File: config.mk
export PLATFORM = asap7
export DESIGN_NAME = cpu_sequencer_flat
export DESIGN_NICKNAME = d
export VERILOG_FILES = /design/src/rtl/cpu_sequencer_if.sv /design/src/rtl/cpu_sequencer.sv /design/src/flat_wrapper.sv
export SDC_FILE = /design/constraint.sdc
export NUM_CORES = 1
export LEC_CHECK = 0
export ABC_AREA = 1
export BUFFER_PORTS_ARGS = -buffer_cell BUFx2_ASAP7_75t_R
export CAP_MARGIN = 20
export CELL_PAD_IN_SITES_DETAIL_PLACEMENT = 0
export CELL_PAD_IN_SITES_GLOBAL_PLACEMENT = 1
export CORE_AREA = 1.2 1.2 10.8 11
export CORNER = BC
export DETAILED_ROUTE_END_ITERATION = 12
export DIE_AREA = 0 0 12 12.2
export PLACE_DENSITY_LB_ADDON = 0.1
export SYNTH_ARGS = -nofsm -noshare
export SYNTH_HDL_FRONTEND = slang
export SYNTH_SLANG_ARGS = --single-unit
File: constraint.sdc
# times in ps, capacitances in fF
create_clock -name clk -period 424 [get_ports clk]
set_clock_uncertainty 20 [all_clocks]
set_input_delay 84.8 -clock clk [delete_from_list [all_inputs] [get_ports clk]]
set_output_delay 84.8 -clock clk [all_outputs]
set_load 0.5 [all_outputs]
File: src/rtl/cpu_sequencer_if.sv
// ---------------------------------------------------------------------------
// cpu_sequencer_if
//
// Purpose: bundles the program-load stream and the program-store write port
// of the CPU sequencer into one interface.
//
// Signals:
//   load_valid   - a program word is offered on load_data
//   load_data    - 3-bit program word
//   load_last    - the offered word is the final word of the program
//   load_ready   - the sequencer accepts the offered word this cycle
//   prog_wr_en   - registered write strobe towards the program store
//   prog_wr_addr - program-store address being written
//   prog_wr_data - program-store data being written
//
// Modports:
//   master - the loader side; drives the load stream, watches the write port
//   slave  - the sequencer side
// ---------------------------------------------------------------------------
interface cpu_sequencer_if;
    logic       load_valid;
    logic [2:0] load_data;
    logic       load_last;
    logic       load_ready;
    logic       prog_wr_en;
    logic [3:0] prog_wr_addr;
    logic [2:0] prog_wr_data;

    modport master (
        output load_valid, load_data, load_last,
        input  load_ready, prog_wr_en, prog_wr_addr, prog_wr_data
    );

    modport slave (
        input  load_valid, load_data, load_last,
        output load_ready, prog_wr_en, prog_wr_addr, prog_wr_data
    );
endinterface

File: src/rtl/cpu_sequencer.sv
// ---------------------------------------------------------------------------
// cpu_sequencer
//
// Purpose: loads a program of up to 16 three-bit words into an external
// program store, then steps through it. The steps are fetch, execute and
// wait-for-done. A taken jump is opcode 3 with A non-zero. The program halts
// once the next instruction pointer plus 2 runs past the loaded length.
//
// Ports:
//   clk, rst_n     - clock (rising edge) and asynchronous active-low reset
//   ld             - load stream and program-store write port (slave side)
//   start          - begin execution at address 0 (honoured in IDLE/HALTED)
//   opcode,operand - instruction delivered by the fetch unit
//   a_is_zero      - register A equals zero
//   exec_done      - execute unit finished; only looked at in WAIT
//   instr_ptr      - current instruction pointer
//   halt           - low only in FETCH, so the fetch register captures then
//   exec_start     - one-cycle pulse telling the execute unit to run
//   halted, busy   - program ended / FSM in LOAD, FETCH, EXEC or WAIT
//   prog_len       - number of loaded words, 0..16
//   retired        - completed-instruction count, saturating
// ---------------------------------------------------------------------------
module cpu_sequencer (
    input  logic                 clk,
    input  logic                 rst_n,
    cpu_sequencer_if.slave       ld,
    input  logic                 start,
    input  logic [2:0]           opcode,
    input  logic [2:0]           operand,
    input  logic                 a_is_zero,
    input  logic                 exec_done,
    output logic [3:0]           instr_ptr,
    output logic                 halt,
    output logic                 exec_start,
    output logic                 halted,
    output logic                 busy,
    output logic [4:0]           prog_len,
    output logic [15:0]          retired
);

    typedef enum logic [2:0] {
        IDLE,
        LOAD,
        FETCH,
        EXEC,
        WAIT,
        HALTED
    } state_t;

    state_t     state;
    logic [4:0] count;
    logic       load_accept;
    logic       jump_taken;
    logic [4:0] next_ip;
    logic [5:0] next_end;
    logic       past_end;

    // The store holds 16 words. While loading, the sequencer stops accepting
    // once it holds 16. It accepts freely in IDLE and HALTED, where a new
    // word restarts the load from address 0.
    assign ld.load_ready = (state == IDLE) || (state == HALTED) ||
                           ((state == LOAD) && (count < 5'd16));
    assign load_accept   = ld.load_valid && ld.load_ready;

    // The loaded word count is the program length.
    assign prog_len = count;

    // The following outputs are decoded straight from the state register.
    // They therefore change only on a clock edge or on reset.
    assign halt       = (state != FETCH);
    assign exec_start = (state == EXEC);
    assign busy       = (state == LOAD) || (state == FETCH) ||
                        (state == EXEC) || (state == WAIT);

    // Next instruction pointer. It is kept 5 bits wide so that
    // instr_ptr + 2 cannot wrap. The end-of-program test is widened to
    // 6 bits for the same reason.
    assign jump_taken = (opcode == 3'd3) && !a_is_zero;
    assign next_ip    = jump_taken ? {2'b00, operand} : ({1'b0, instr_ptr} + 5'd2);
    assign next_end   = {1'b0, next_ip} + 6'd2;
    assign past_end   = next_end > {1'b0, count};

    // Main sequencer FSM.
    // A load word always beats a start requested in the same cycle. In LOAD,
    // a full store (count 16) spends one cycle with load_ready low before the
    // FSM returns to IDLE. This keeps a 17th word from restarting the load.
    // If the very first word is already marked last, the FSM goes straight
    // back to IDLE. It does not sit in LOAD waiting for words that will never
    // come.
    always_ff @(posedge clk or negedge rst_n) begin
        if (!rst_n) begin
            state           <= IDLE;
            count           <= 5'd0;
            instr_ptr       <= 4'd0;
            retired         <= 16'd0;
            halted          <= 1'b0;
            ld.prog_wr_en   <= 1'b0;
            ld.prog_wr_addr <= 4'd0;
            ld.prog_wr_data <= 3'd0;
        end else begin
            ld.prog_wr_en <= 1'b0;
            case (state)
                IDLE, HALTED: begin
                    if (load_accept) begin
                        ld.prog_wr_en   <= 1'b1;
                        ld.prog_wr_addr <= 4'd0;
                        ld.prog_wr_data <= ld.load_data;
                        count           <= 5'd1;
                        state           <= ld.load_last ? IDLE : LOAD;
                    end else if (start && (count >= 5'd2)) begin
                        instr_ptr <= 4'd0;
                        retired   <= 16'd0;
                        halted    <= 1'b0;
                        state     <= FETCH;
                    end
                end
                LOAD: begin
                    if (count == 5'd16) begin
                        state <= IDLE;
                    end else if (load_accept) begin
                        ld.prog_wr_en   <= 1'b1;
                        ld.prog_wr_addr <= count[3:0];
                        ld.prog_wr_data <= ld.load_data;
                        count           <= count + 5'd1;
                        if (ld.load_last) begin
                            state <= IDLE;
                        end
                    end
                end
                FETCH: begin
                    state <= EXEC;
                end
                EXEC: begin
                    state <= WAIT;
                end
                WAIT: begin
                    if (exec_done) begin
                        if (retired != 16'hFFFF) begin
                            retired <= retired + 16'd1;
                        end
                        if (past_end) begin
                            halted <= 1'b1;
                            state  <= HALTED;
                        end else begin
                            instr_ptr <= next_ip[3:0];
                            state     <= FETCH;
                        end
                    end
                end
                default: begin
                    state <= IDLE;
                end
            endcase
        end
    end

endmodule

File: src/flat_wrapper.sv
// flat-port wrapper written by rule: the top's interface ports become plain ports
module cpu_sequencer_flat 
  (clk, rst_n, start, opcode, operand, a_is_zero, exec_done, instr_ptr, halt, exec_start, halted, busy, prog_len, retired, ld_load_valid, ld_load_data, ld_load_last, ld_load_ready, ld_prog_wr_en, ld_prog_wr_addr, ld_prog_wr_data);
  cpu_sequencer_if ld_i ();
  input  logic clk;
  input  logic rst_n;
  input  logic start;
  input  logic [2:0] opcode;
  input  logic [2:0] operand;
  input  logic a_is_zero;
  input  logic exec_done;
  output logic [3:0] instr_ptr;
  output logic halt;
  output logic exec_start;
  output logic halted;
  output logic busy;
  output logic [4:0] prog_len;
  output logic [15:0] retired;
  input wire logic [$bits(ld_i.load_valid)-1:0] ld_load_valid;
  input wire logic [$bits(ld_i.load_data)-1:0] ld_load_data;
  input wire logic [$bits(ld_i.load_last)-1:0] ld_load_last;
  output wire logic [$bits(ld_i.load_ready)-1:0] ld_load_ready;
  output wire logic [$bits(ld_i.prog_wr_en)-1:0] ld_prog_wr_en;
  output wire logic [$bits(ld_i.prog_wr_addr)-1:0] ld_prog_wr_addr;
  output wire logic [$bits(ld_i.prog_wr_data)-1:0] ld_prog_wr_data;
  assign ld_i.load_valid = ld_load_valid;
  assign ld_i.load_data = ld_load_data;
  assign ld_i.load_last = ld_load_last;
  assign ld_load_ready = ld_i.load_ready;
  assign ld_prog_wr_en = ld_i.prog_wr_en;
  assign ld_prog_wr_addr = ld_i.prog_wr_addr;
  assign ld_prog_wr_data = ld_i.prog_wr_data;
  cpu_sequencer u_core (.clk(clk), .rst_n(rst_n), .ld(ld_i), .start(start), .opcode(opcode), .operand(operand), .a_is_zero(a_is_zero), .exec_done(exec_done), .instr_ptr(instr_ptr), .halt(halt), .exec_start(exec_start), .halted(halted), .busy(busy), .prog_len(prog_len), .retired(retired));
endmodule
==> key figures, run 1 <==
Routing
  – Post-route antenna net violation count: 0
  – TritonRoute pass-1 iters: 2
  – WL M2: 311 µm
  – M4 WL: 48 µm
  – Via density: 6.01
  – Total Wirelength: 775 µm
  – M3 WL: 377 µm
  – Starting DRT DRC Count: 73
  – Vias: 2927
  – Wirelength per Cell: 1.59 µm
  – DRC: 0

Min path
  – Worst hold endpoint: u_core.retired[11]
  – Hold Path Depth: 1
  – Hold path start: u_core.retired[11]
  – HP Class: register to register

Pwr
  – PD cells: 15300 nW/µm²
  – Power Total: 776 µW
  – Max VDD drop: 0.00430 V
  – Leak: 0.0268 µW

Timing
  – Final Worst Setup Slack: 112 ps
  – Final Max Tran Viols: 0
  – Fmax: 3210 MHz
  – Post-route minimum period: 312 ps
  – Hold Fails Final Rpt: 0
  – Relative slew slack: 60.7%
  – Fin Setup TNS: 0 ps
  – Period utilisation layout: 73.5%
  – Final setup viols: 0
  – Unrepaired setup endpoints after global routing: no
  – Slew @ Worst Pin: 126 ps

GRT
  – Total track usage: 6.54%
  – Largest net degree at the start of global routing: 38
  – Global-route wire length before repair: 1300 µm
  – Vias in the first global route: 2788
  – Grt ovf: 0

Clocking
  – Clock H-tree levels: 2
  – Resized Gates After CTS: 0
  – Clock sink count: 37
  – CTS tree: done
  – Setup bufs post-CTS: 0
  – Skew-Pair Late Insertion Delay: 39 ps
  – CTS buffer count: 5
  – Root buf cell: BUFx2
  – Clock Path Buffers: 2
  – Hold-fix buffers, CTS: 0
  – CTS clk-pin slew, worst paths: 27 ps

Final layout
  – Diodes inserted: 0
  – Commonest non-fill, non-tap cell in the layout: BUFx2
  – Final instance area: 50.8 µm²
  – Share of layout cells above drive strength 1: 32.4%
  – Most frequent cells in the layout: BUFx2 (59), INVx1 (41), NAND2x1 (40)
  – Post-Layout Cell Count: 487
  – Fillers: 523
  – Area Growth Syn to Fin: 15.8%
  – Final-stage net count: 432

Floorplan
  – Starting Density: 48.6%
  – Chip height: 12.2 µm
  – Core area: 90.3 µm²
  – Num rows: 35
  – I/O pin count: 54
  – Die Span X: 12 µm
  – Die area: 146 µm²

Setup path
  – Worst Path Arrival: 207 ps
  – Crit path required time: 319 ps
  – Setup crit end kind: output pin
  – FF-to-FF End: u_core.retired[4]
  – WS Path Type: register to output pin
  – Reg2Reg Depth: 12
  – Reg2Reg Launch Point: u_core.retired[0]
  – Setup crit start kind: register
  – FF-to-FF setup slack: 117 ps
  – CP Max Fanout: 6

Synthesis
  – Avg Synthesized Cell Area: 0.133 µm²
  – Mapped cell area: 43.9 µm²
  – Library cells used by synthesis: 35
  – Yosys warns: 1
  – Post-synthesis sequential area ratio: 32.0%
  – Yosys top cell by area: DFFASRHQNx1
  – Synthesized flop and latch total: 37
  – Synth top area cells: DFFASRHQNx1 (32%), NAND2x1 (8.0%), OAI21x1 (6.9%), AOI21x1 (6.4%), NOR2x1 (4.6%)
  – Cells after Synth: 329
  – Top-area cell type share of the netlist area: 32.0%

Placed design
  – Post-placement cell area: 49.9 µm²
  – Port buffer count: 53
  – HPWL Detailed: 617 µm
  – RePlAce Congestion: 0.534
  – Post-Place Cells: 479
  – Worst slack, placed: 93.0 ps

Run status
  – Status: finished, final reports clean

Job
  – Max-cap violations: 0
## where the power goes
part / total [µW] / leakage, µW / switching [µW] / internal, µW
logic: 495 / 0.0221 / 310 / 185
clock network: 95.7 / 0.000718 / 45.0 / 50.7
registers: 185 / 0.00394 / 34.1 / 150
total: 776 / 0.0268 / 389 / 386
## worst max-delay path, stage by stage (launching register included)
cell and delay (ps):
DFFASRHQNx1 57, INVx3 14, NAND2x1 23, NOR2x1 28, INVx1 21, NAND2x1 9, BUFx2 15
## flip-flops by register name (all words and copies together), names as in the netlist
name                    count
u_core.halted               1
u_core.ld.prog_wr_en        1
u_core.prog_len             5
u_core.ld.prog_wr_data      3
u_core.retired             16
u_core.ld.prog_wr_addr      4
u_core.instr_ptr            4
u_core.state                3
## Yosys cell counts
cell type,n
AND3x1,14
NOR3x2,1
NAND2x1,40
INVx3,3
INVx1,41
OR3x1,1
AND3x2,1
XOR2x2,11
AND2x2,13
OR4x1,5
BUFx3,1
NOR2x2,10
NOR2x1,23
DFFASRHQNx1,37
OA211x2,1
TIEHIx1,1
NAND3x1,12
NOR3x1,4
NAND2x2,9
INVx5,1
XNOR2x1,1
BUFx12f,3
AND2x4,2
BUFx2,3
NAND3x2,2
AOI21x1,24
AOI22x1,2
OA21x2,7
OAI21x1,26
AO21x1,14
BUFx6f,3
AO22x2,1
INVx2,10
AND4x1,1
BUFx4f,1
## layer usage
metal / part of all wire, % / track usage (%) / up-vias
M7: 0 / 0 / -
M6: 0 / 0 / 0
M5: 4.9 / 2.26 / 0
M4: 6.2 / 2.00 / 36
M3: 49 / 13.1 / 96
M2: 40 / 14.5 / 1617
M1: - / - / 1178
## worst max-delay path by stage
| stage | start | endpoint | slack [ps] | depth (start not counted) |
|---|---|---|---|---|
| global route | u_core.retired[0] | u_core.retired[3] | 100 | 12 |
| CTS | u_core.state[2] | busy | 109 | 6 |
| global placement | opcode[2] | u_core.state[1] | 98 | 13 |
| detailed placement | opcode[2] | u_core.instr_ptr[2] | 93 | 12 |
| floorplan | opcode[2] | u_core.state[1] | 122 | 12 |
| finish | u_core.state[2] | busy | 112 | 6 |
## logic make-up after synthesis
kind of cell    synth area share (%)
other cells                   0.0997
xor+xnor                        4.42
compound gates                  19.0
buf+inv                         9.91
flops                           32.0
simple gates                    34.6
## through the flow
step | util [%] | hold slack (ps)
2_1_floorplan | - | 16.9
3_3_place_gp | 55.2 | 18.2
3_5_place_dp | 55.2 | 18.2
4_1_cts | 56.2 | 18.9
5_1_grt | 56.2 | 19.6
6_report | 56.2 | 18.9
## area by class of cell
| type | instances | area (µm²) | area share [%] |
|---|---|---|---|
| multi-input cells | 225 | 25.4 | 50.1 |
| flip-flops and latches | 37 | 14.0 | 27.6 |
| repair buffers | 55 | 4.04 | 7.96 |
| inverters | 55 | 2.70 | 5.31 |
| well taps | 70 | 2.04 | 4.02 |
| tie cells | 37 | 1.62 | 3.19 |
| clock buffers | 8 | 0.904 | 1.78 |
(Power assumes the default switching activity.)
==> run 2, diff against run 1 <==
- CORE_AREA: 1.2 1.2 10.8 11 -> 1.2 1.2 11.1 11.3
- DIE_AREA: 0 0 12 12.2 -> 0 0 12.3 12.5
- clock period: 424 -> 295 ps (I/O delays scaled with it)
==> key figures, run 2 (synthesis gave the netlist of run 1 again) <==
Routing
  – Starting DRT DRC Count: 73 (unchanged)
  – Post-route antenna net violation count: 0 (unchanged)
  – TritonRoute pass-1 iters: 4 (+2)
  – Via density: 6.01 (about the same)
  – Vias: 3087 (+5.5%)
  – DRC: 0 (unchanged)
  – Wirelength per Cell: 1.60 µm (+0.49%)
  – Total Wirelength: 822 µm (+6.1%)

Setup path
  – WS Path Type: register to register
  – CP Max Fanout: 9 (+3)
  – Setup crit end kind: register
  – Reg2Reg Launch Point: u_core.state[2]
  – Worst Path Arrival: 294 ps (+87 ps)
  – Crit path required time: 304 ps (-15 ps)
  – Setup crit start kind: register
  – Crit path launch: u_core.state[2]

GRT
  – Total track usage: 6.62% (+0.078 points)
  – Global-route wire length before repair: 1340 µm (+3.3%)
  – M2 Track Usage GR: 14.5% (-0.029 points)
  – M3 usage: 13.7% (+0.63 points)
  – M4 GRT Util: 1.98% (-0.015 points)
  – Largest net degree at the start of global routing: 38 (unchanged)
  – Top Usage Layer GRT: M2
  – Vias in the first global route: 2916 (+4.6%)
  – Grt ovf: 0 (unchanged)

Clocking
  – Hold-fix buffers, CTS: 0 (unchanged)
  – CTS buffer count: 5 (unchanged)
  – CTS tree: done
  – CTS clk-pin slew, worst paths: 27 ps (about the same)
  – Clock Path Buffers: 2 (unchanged)
  – Root buf cell: BUFx2
  – Clock sink count: 37 (unchanged)
  – Clock H-tree levels: 2 (unchanged)
  – Skew-Pair Late Insertion Delay: 40 ps (about the same)

Timing
  – Relative slew slack: 59.5% (-1.2 points)
  – Slew @ Worst Pin: 130 ps (+3.68 ps)
  – Period utilisation layout: 96.7%
  – Post-route minimum period: 285 ps
  – Final Max Tran Viols: 0 (unchanged)
  – Final setup viols: 0 (unchanged)
  – WHS: 16.6 ps (-2.33 ps)
  – Fin Setup TNS: 0 ps (unchanged)
  – Hold Fails Final Rpt: 0 (unchanged)
  – Unrepaired setup endpoints after global routing: yes
  – Fmax: 3500 MHz

Floorplan
  – Core area: 95.5 µm² (+5.8%)
  – Chip height: 12.5 µm (+2.5%)
  – Die area: 154 µm² (+5.0%)
  – Starting Density: 45.9% (-2.6 points)
  – I/O pin count: 54 (unchanged)
  – Num rows: 36 (+2.9%)
  – Die Span X: 12.3 µm (+2.5%)

Final layout
  – Share of layout cells above drive strength 1: 36.7% (+4.3 points)
  – Most frequent cells in the layout: BUFx2 (58), INVx1 (41), NAND2x1 (39)
  – Diodes inserted: 0 (unchanged)
  – Area Growth Syn to Fin: 20.8%
  – Commonest non-fill, non-tap cell in the layout: BUFx2
  – Number of flip-flops in the largest register: 16 (unchanged)
  – Fillers: 547 (+4.6%)
  – Final-stage net count: 457 (+5.8%)
  – Most flop-heavy register: u_core.retired

Job
  – Max-cap violations: 0 (unchanged)

Run status
  – Status: finished, final reports clean

Placed design
  – Port buffer count: 53 (unchanged)
  – HPWL Detailed: 637 µm (+3.3%)
  – RePlAce Congestion: 0.531 (-0.43%)

Min path
  – HP Class: input port to async pin

Pwr
  – Leak: 0.0294 µW (+9.8%)
  – PD cells: 22200 nW/µm² (+45%)
  – Max VDD drop: 0.00553 V (+29%)
==> run 2: worst paths after layout <==
kind | to | slack, ps | cells past startpoint
max in group asynchronous | u_core.prog_len[2] | 209 | 1
worst min-delay path | u_core.retired[10] | 17 | 1
worst max register to register | u_core.retired[12] | 10 | 12
min in group clk | u_core.ld.prog_wr_data[2] | 17 | 3
worst min register to register | u_core.retired[11] | 19 | 1
worst max-delay path | u_core.retired[12] | 10 | 12
==> run 2: area by class of cell <==
cell class              count  area [µm²]  area share, %
inverters                  55        2.71           5.12
well taps                  72        2.10           3.96
clock inverters             2       0.160          0.303
repair buffers             80        6.28           11.9
multi-input cells         225        25.6           48.2
clock buffers               6       0.539           1.02
tie cells                  37        1.62           3.05
flip-flops and latches     37        14.0           26.5
==> run 2: repair_timing <==
action / in CTS / in global routing
setup buffers: 0 / 9
endpoints found under the setup margin: 0 / 16
endpoints found under the hold margin: 0 / 0
resized for setup: 0 / 4
==> run 2: per-layer routing <==
layer  routed length [µm]  vias up
M7                      0        -
M3                    411      107
M4                     49       34
M6                      0        0
M1                      -     1227
M2                    326     1719
M5                     35        0
==> run 2: per-stage QoR <==
| stage | instance area (µm²) | utilization [%] | cells | setup WS, ps | power (µW) |
|---|---|---|---|---|---|
| 2_1_floorplan | 45.4 | - | 365 | 19.0 | 951 |
| 3_3_place_gp | 51.3 | 53.7 | 496 | 0.721 | 1010 |
| 3_5_place_dp | 51.3 | 53.7 | 496 | -0.128 | 1020 |
| 4_1_cts | 52.0 | 54.4 | 504 | 0.433 | 1130 |
| 5_1_grt | 53.0 | 55.5 | 514 | -0.686 | 1230 |
| 6_report | 53.0 | 55.5 | 514 | 9.62 | 1170 |
==> run 2: worst max-delay path: stages (launching register included) <==
cell,delay [ps]
DFFASRHQNx1,52
INVx3,16
NOR2x2,14
NOR2x2,13
AND3x1,26
INVx1,17
NAND2x1,16
NOR2x2,17
INVx3,11
AOI21x1,16
BUFx3,26
AND2x2,20
NOR2x1,7
==> run 2: power breakdown <==
group | total, µW | internal [µW] | switching, µW
Combinational | 804 | 325 | 478
Sequential | 258 | 216 | 42.0
Clock | 112 | 42.4 | 69.9
==> run 3, diff against run 2 <==
--- a/config.mk
+++ b/config.mk
@@ -7,3 +7,2 @@
 export LEC_CHECK = 0
-export ABC_AREA = 1
 export BUFFER_PORTS_ARGS = -buffer_cell BUFx2_ASAP7_75t_R
@@ -12,6 +11,6 @@
 export CELL_PAD_IN_SITES_GLOBAL_PLACEMENT = 1
-export CORE_AREA = 1.2 1.2 11.1 11.3
+export CORE_AREA = 1.2 1.2 10.3 10.5
 export CORNER = BC
 export DETAILED_ROUTE_END_ITERATION = 12
-export DIE_AREA = 0 0 12.3 12.5
+export DIE_AREA = 0 0 11.5 11.7
 export PLACE_DENSITY_LB_ADDON = 0.1
--- a/constraint.sdc
+++ b/constraint.sdc
@@ -5,2 +5,2 @@
 set_output_delay 59 -clock clk [all_outputs]
-set_load 0.5 [all_outputs]
+set_load 10 [all_outputs]
==> key figures, run 3 <==
Synthesis
  – Library cells used by synthesis: 38 (+8.6%)
  – Post-synthesis sequential area ratio: 39.6% (+7.6 points)
  – Yosys top cell by area: DFFASRHQNx1
  – Cells after Synth: 268 (-19%)
  – Synth cell count leaders: INVx1 (41), DFFASRHQNx1 (37), AO21x1 (21)
  – Most used DFF post-synth: DFFASRHQNx1
  – Most common cell in the netlist: INVx1
  – Post-synth ARST share: 100% (unchanged)
  – Synth top area cells: DFFASRHQNx1 (40%), AO21x1 (5.2%), INVx1 (5.1%), OR3x1 (4.9%), NOR2x1 (4.7%)
  – Avg Synthesized Cell Area: 0.132 µm² (-0.83%)
  – Top-area cell type share of the netlist area: 39.6% (+7.6 points)
  – Mapped cell area: 35.4 µm² (-19%)
  – Yosys warns: 1 (unchanged)
  – Synthesized flop and latch total: 37 (unchanged)

Final layout
  – Diodes inserted: 0 (unchanged)
  – Commonest non-fill, non-tap cell in the layout: BUFx2
  – Most flop-heavy register: u_core.retired
  – Final-stage net count: 383 (-16%)
  – Post-Layout Cell Count: 434 (-16%)
  – Share of layout cells above drive strength 1: 34.8% (-1.9 points)
  – Number of flip-flops in the largest register: 16 (unchanged)
  – Most frequent cells in the layout: BUFx2 (58), INVx1 (41), DFFASRHQNx1 (37), TIEHIx1 (37), AO21x1 (21)
  – Area Growth Syn to Fin: 23.8%

Min path
  – HP Class: input port to async pin

Timing
  – Final setup viols: 0 (unchanged)
  – WHS: 14.1 ps (-2.45 ps)
  – Fmax: 3540 MHz (+1.1%)
  – Relative slew slack: 58.6% (-0.87 points)
  – Slew @ Worst Pin: 132 ps (+2.78 ps)
  – Final Worst Setup Slack: 12.7 ps (+3.07 ps)
  – Unrepaired setup endpoints after global routing: no
  – Period utilisation layout: 95.7% (-1.0 points)
  – Hold Fails Final Rpt: 0 (unchanged)
  – Post-route minimum period: 282 ps (-3.07 ps)
  – Fin Setup TNS: 0 ps (unchanged)
  – Final Max Tran Viols: 0 (unchanged)

Floorplan
  – I/O pin count: 54 (unchanged)
  – Die Span X: 11.5 µm (-6.5%)
  – Die area: 135 µm² (-12%)
  – Chip height: 11.7 µm (-6.4%)
  – Num rows: 33 (-8.3%)
  – Starting Density: 44.1% (-1.8 points)
  – Core area: 80.4 µm² (-16%)

GRT
  – Largest net degree at the start of global routing: 38 (unchanged)
  – Grt ovf: 0 (unchanged)
  – Vias in the first global route: 2571 (-12%)
  – Global-route wire length before repair: 1180 µm (-12%)
  – Total track usage: 6.53% (-0.088 points)

Setup path
  – Crit path required time: 216 ps (-88 ps)
  – Worst Path Arrival: 203 ps (-91 ps)
  – FF-to-FF End: u_core.retired[12]
  – Reg2Reg Launch Point: u_core.retired[3]
  – Setup crit start kind: register
  – Setup crit end kind: output pin
  – Reg2Reg Depth: 7 (-5)
  – WS Path Type: register to output pin
  – Crit-path cells: BUFx3 -> INVx1 -> AND4x1 -> OR2x2 -> BUFx2
  – CP Max Fanout: 6 (-3)
  – Slowest stage delay, CP: 51 ps (about the same)
  – Worst path slowest cell: DFFASRHQNx1
  – FF-to-FF setup slack: 19 ps (+9 ps)

Run status
  – Status: finished, final reports clean

Routing
  – Starting DRT DRC Count: 110 (+51%)
  – Total Wirelength: 707 µm (-14%)
  – Vias: 2713 (-12%)
  – DR top layer: M5
  – M3 WL: 341 µm (-17%)
  – Post-route antenna net violation count: 0 (unchanged)
  – M4 WL: 59 µm (+20%)
  – TritonRoute pass-1 iters: 3 (-1)
  – Via density: 6.25 (+4.1%)
  – Wirelength per Cell: 1.63 µm (+1.9%)
  – WL M2: 275 µm (-16%)
  – DRC: 0 (unchanged)

Placed design
  – HPWL Detailed: 564 µm (-12%)
  – Post-Place Cells: 426 (-14%)
  – Port buffer count: 53 (unchanged)
  – Worst slack, placed: 12.0 ps (+12.1 ps)
  – RePlAce Congestion: 0.518 (-2.5%)

Clocking
  – Root buf cell: BUFx2
  – Resized Gates After CTS: 0 (unchanged)
  – Skew-Pair Late Insertion Delay: 39 ps (about the same)
  – CTS buffer count: 5 (unchanged)
  – CTS clk-pin slew, worst paths: 26 ps (about the same)
  – Setup bufs post-CTS: 0 (unchanged)
  – CTS tree: done
  – Hold-fix buffers, CTS: 0 (unchanged)
  – Clock sink count: 37 (unchanged)
  – Clock H-tree levels: 2 (unchanged)
  – Clock Path Buffers: 2 (unchanged)

Pwr
  – PD cells: 27500 nW/µm² (+24%)
  – Combinational share of power: 68.2% (-0.2 points)
  – Int Pwr: 571 µW (-2.3%)
  – Power Total: 1210 µW (+2.7%)
  – Reg power frac: 20.2% (-1.8 points)
  – Sw Ratio: 52.6% (+2.4 points)
  – Leak: 0.0226 µW (-23%)
  – Max VDD drop: 0.00587 V (+6.1%)
  – Clk pwr share: 11.7% (+2.1 points)
  – Sw Pwr: 635 µW (+7.6%)

Job
  – Max-cap violations: 0 (unchanged)
==> run 3: changes by cell type in the layout (fill, tap and decap cells not counted), moves of 7 or more <==
cell,previous run,this run
AO21x1,14,21
AOI21x1,24,5
BUFx3,26,13
INVx2,9,1
NAND2x1,39,11
NAND2x2,10,1
NAND3x1,12,0
NOR2x2,11,3
OAI21x1,26,9
OR2x2,0,10
OR3x1,1,20
XNOR2x2,0,7
XOR2x2,11,2
==> run 3: final cells by class <==
cell class	instances	area (µm²)
well taps	66	1.92
flip-flops and latches	37	14.0
clock buffers	7	0.831
clock inverters	1	0.0875
multi-input cells	178	18.5
tie cells	37	1.62
inverters	42	1.85
fillers	517	36.5
repair buffers	66	5.00
==> run 3: worst max-delay path by stage <==
stage	startpoint	cells after the start	slack, ps	to
after floorplan	u_core.state[2]	9	26	u_core.retired[12]
after global placement	opcode[2]	8	14	u_core.instr_ptr[3]
after detailed placement	opcode[2]	8	12	u_core.instr_ptr[3]
after CTS	u_core.state[0]	5	11	ld_load_ready
after global routing	u_core.state[0]	5	5	ld_load_ready
final	u_core.state[0]	5	13	ld_load_ready
==> run 3: power by group through the flow <==
stage / combinational, µW / sequential (µW) / clock, µW
after global placement: 825 / 249 / 0
after CTS: 826 / 244 / 141
after floorplan: 720 / 239 / 0
after detailed placement: 825 / 248 / 0
final: 822 / 243 / 140
after global routing: 856 / 247 / 146
==> run 3: cells by family after synthesis <==
kind of cell / synth area share (%)
xor+xnor: 4.57
other cells: 0.123
fa+ha+maj: 0.370
buf+inv: 7.98
compound gates: 20.6
flops: 39.6
simple gates: 26.8
==> run 3: critical path, delay by kind of cell (launching register included) <==
family                 cells  cell delay (ps)
buffers and inverters      3               63
flip-flops                 1               51
AND/OR/NAND/NOR            2               48
==> run 3: routing by layer <==
metal | track usage (%) | up-vias
M2 | 14.6 | 1476
M5 | 1.93 | 0
M1 | - | 1071
M4 | 2.08 | 34
M3 | 13.2 | 132
M7 | 0 | -
M6 | 0 | 0
==> run 3: through the flow <==
stage                     utilization (%)  area, µm²
after floorplan                         -       37.0
after global placement               53.5       43.0
after detailed placement             53.5       43.0
after CTS                            54.6       43.9
after global routing                 54.6       43.9
final                                54.6       43.9
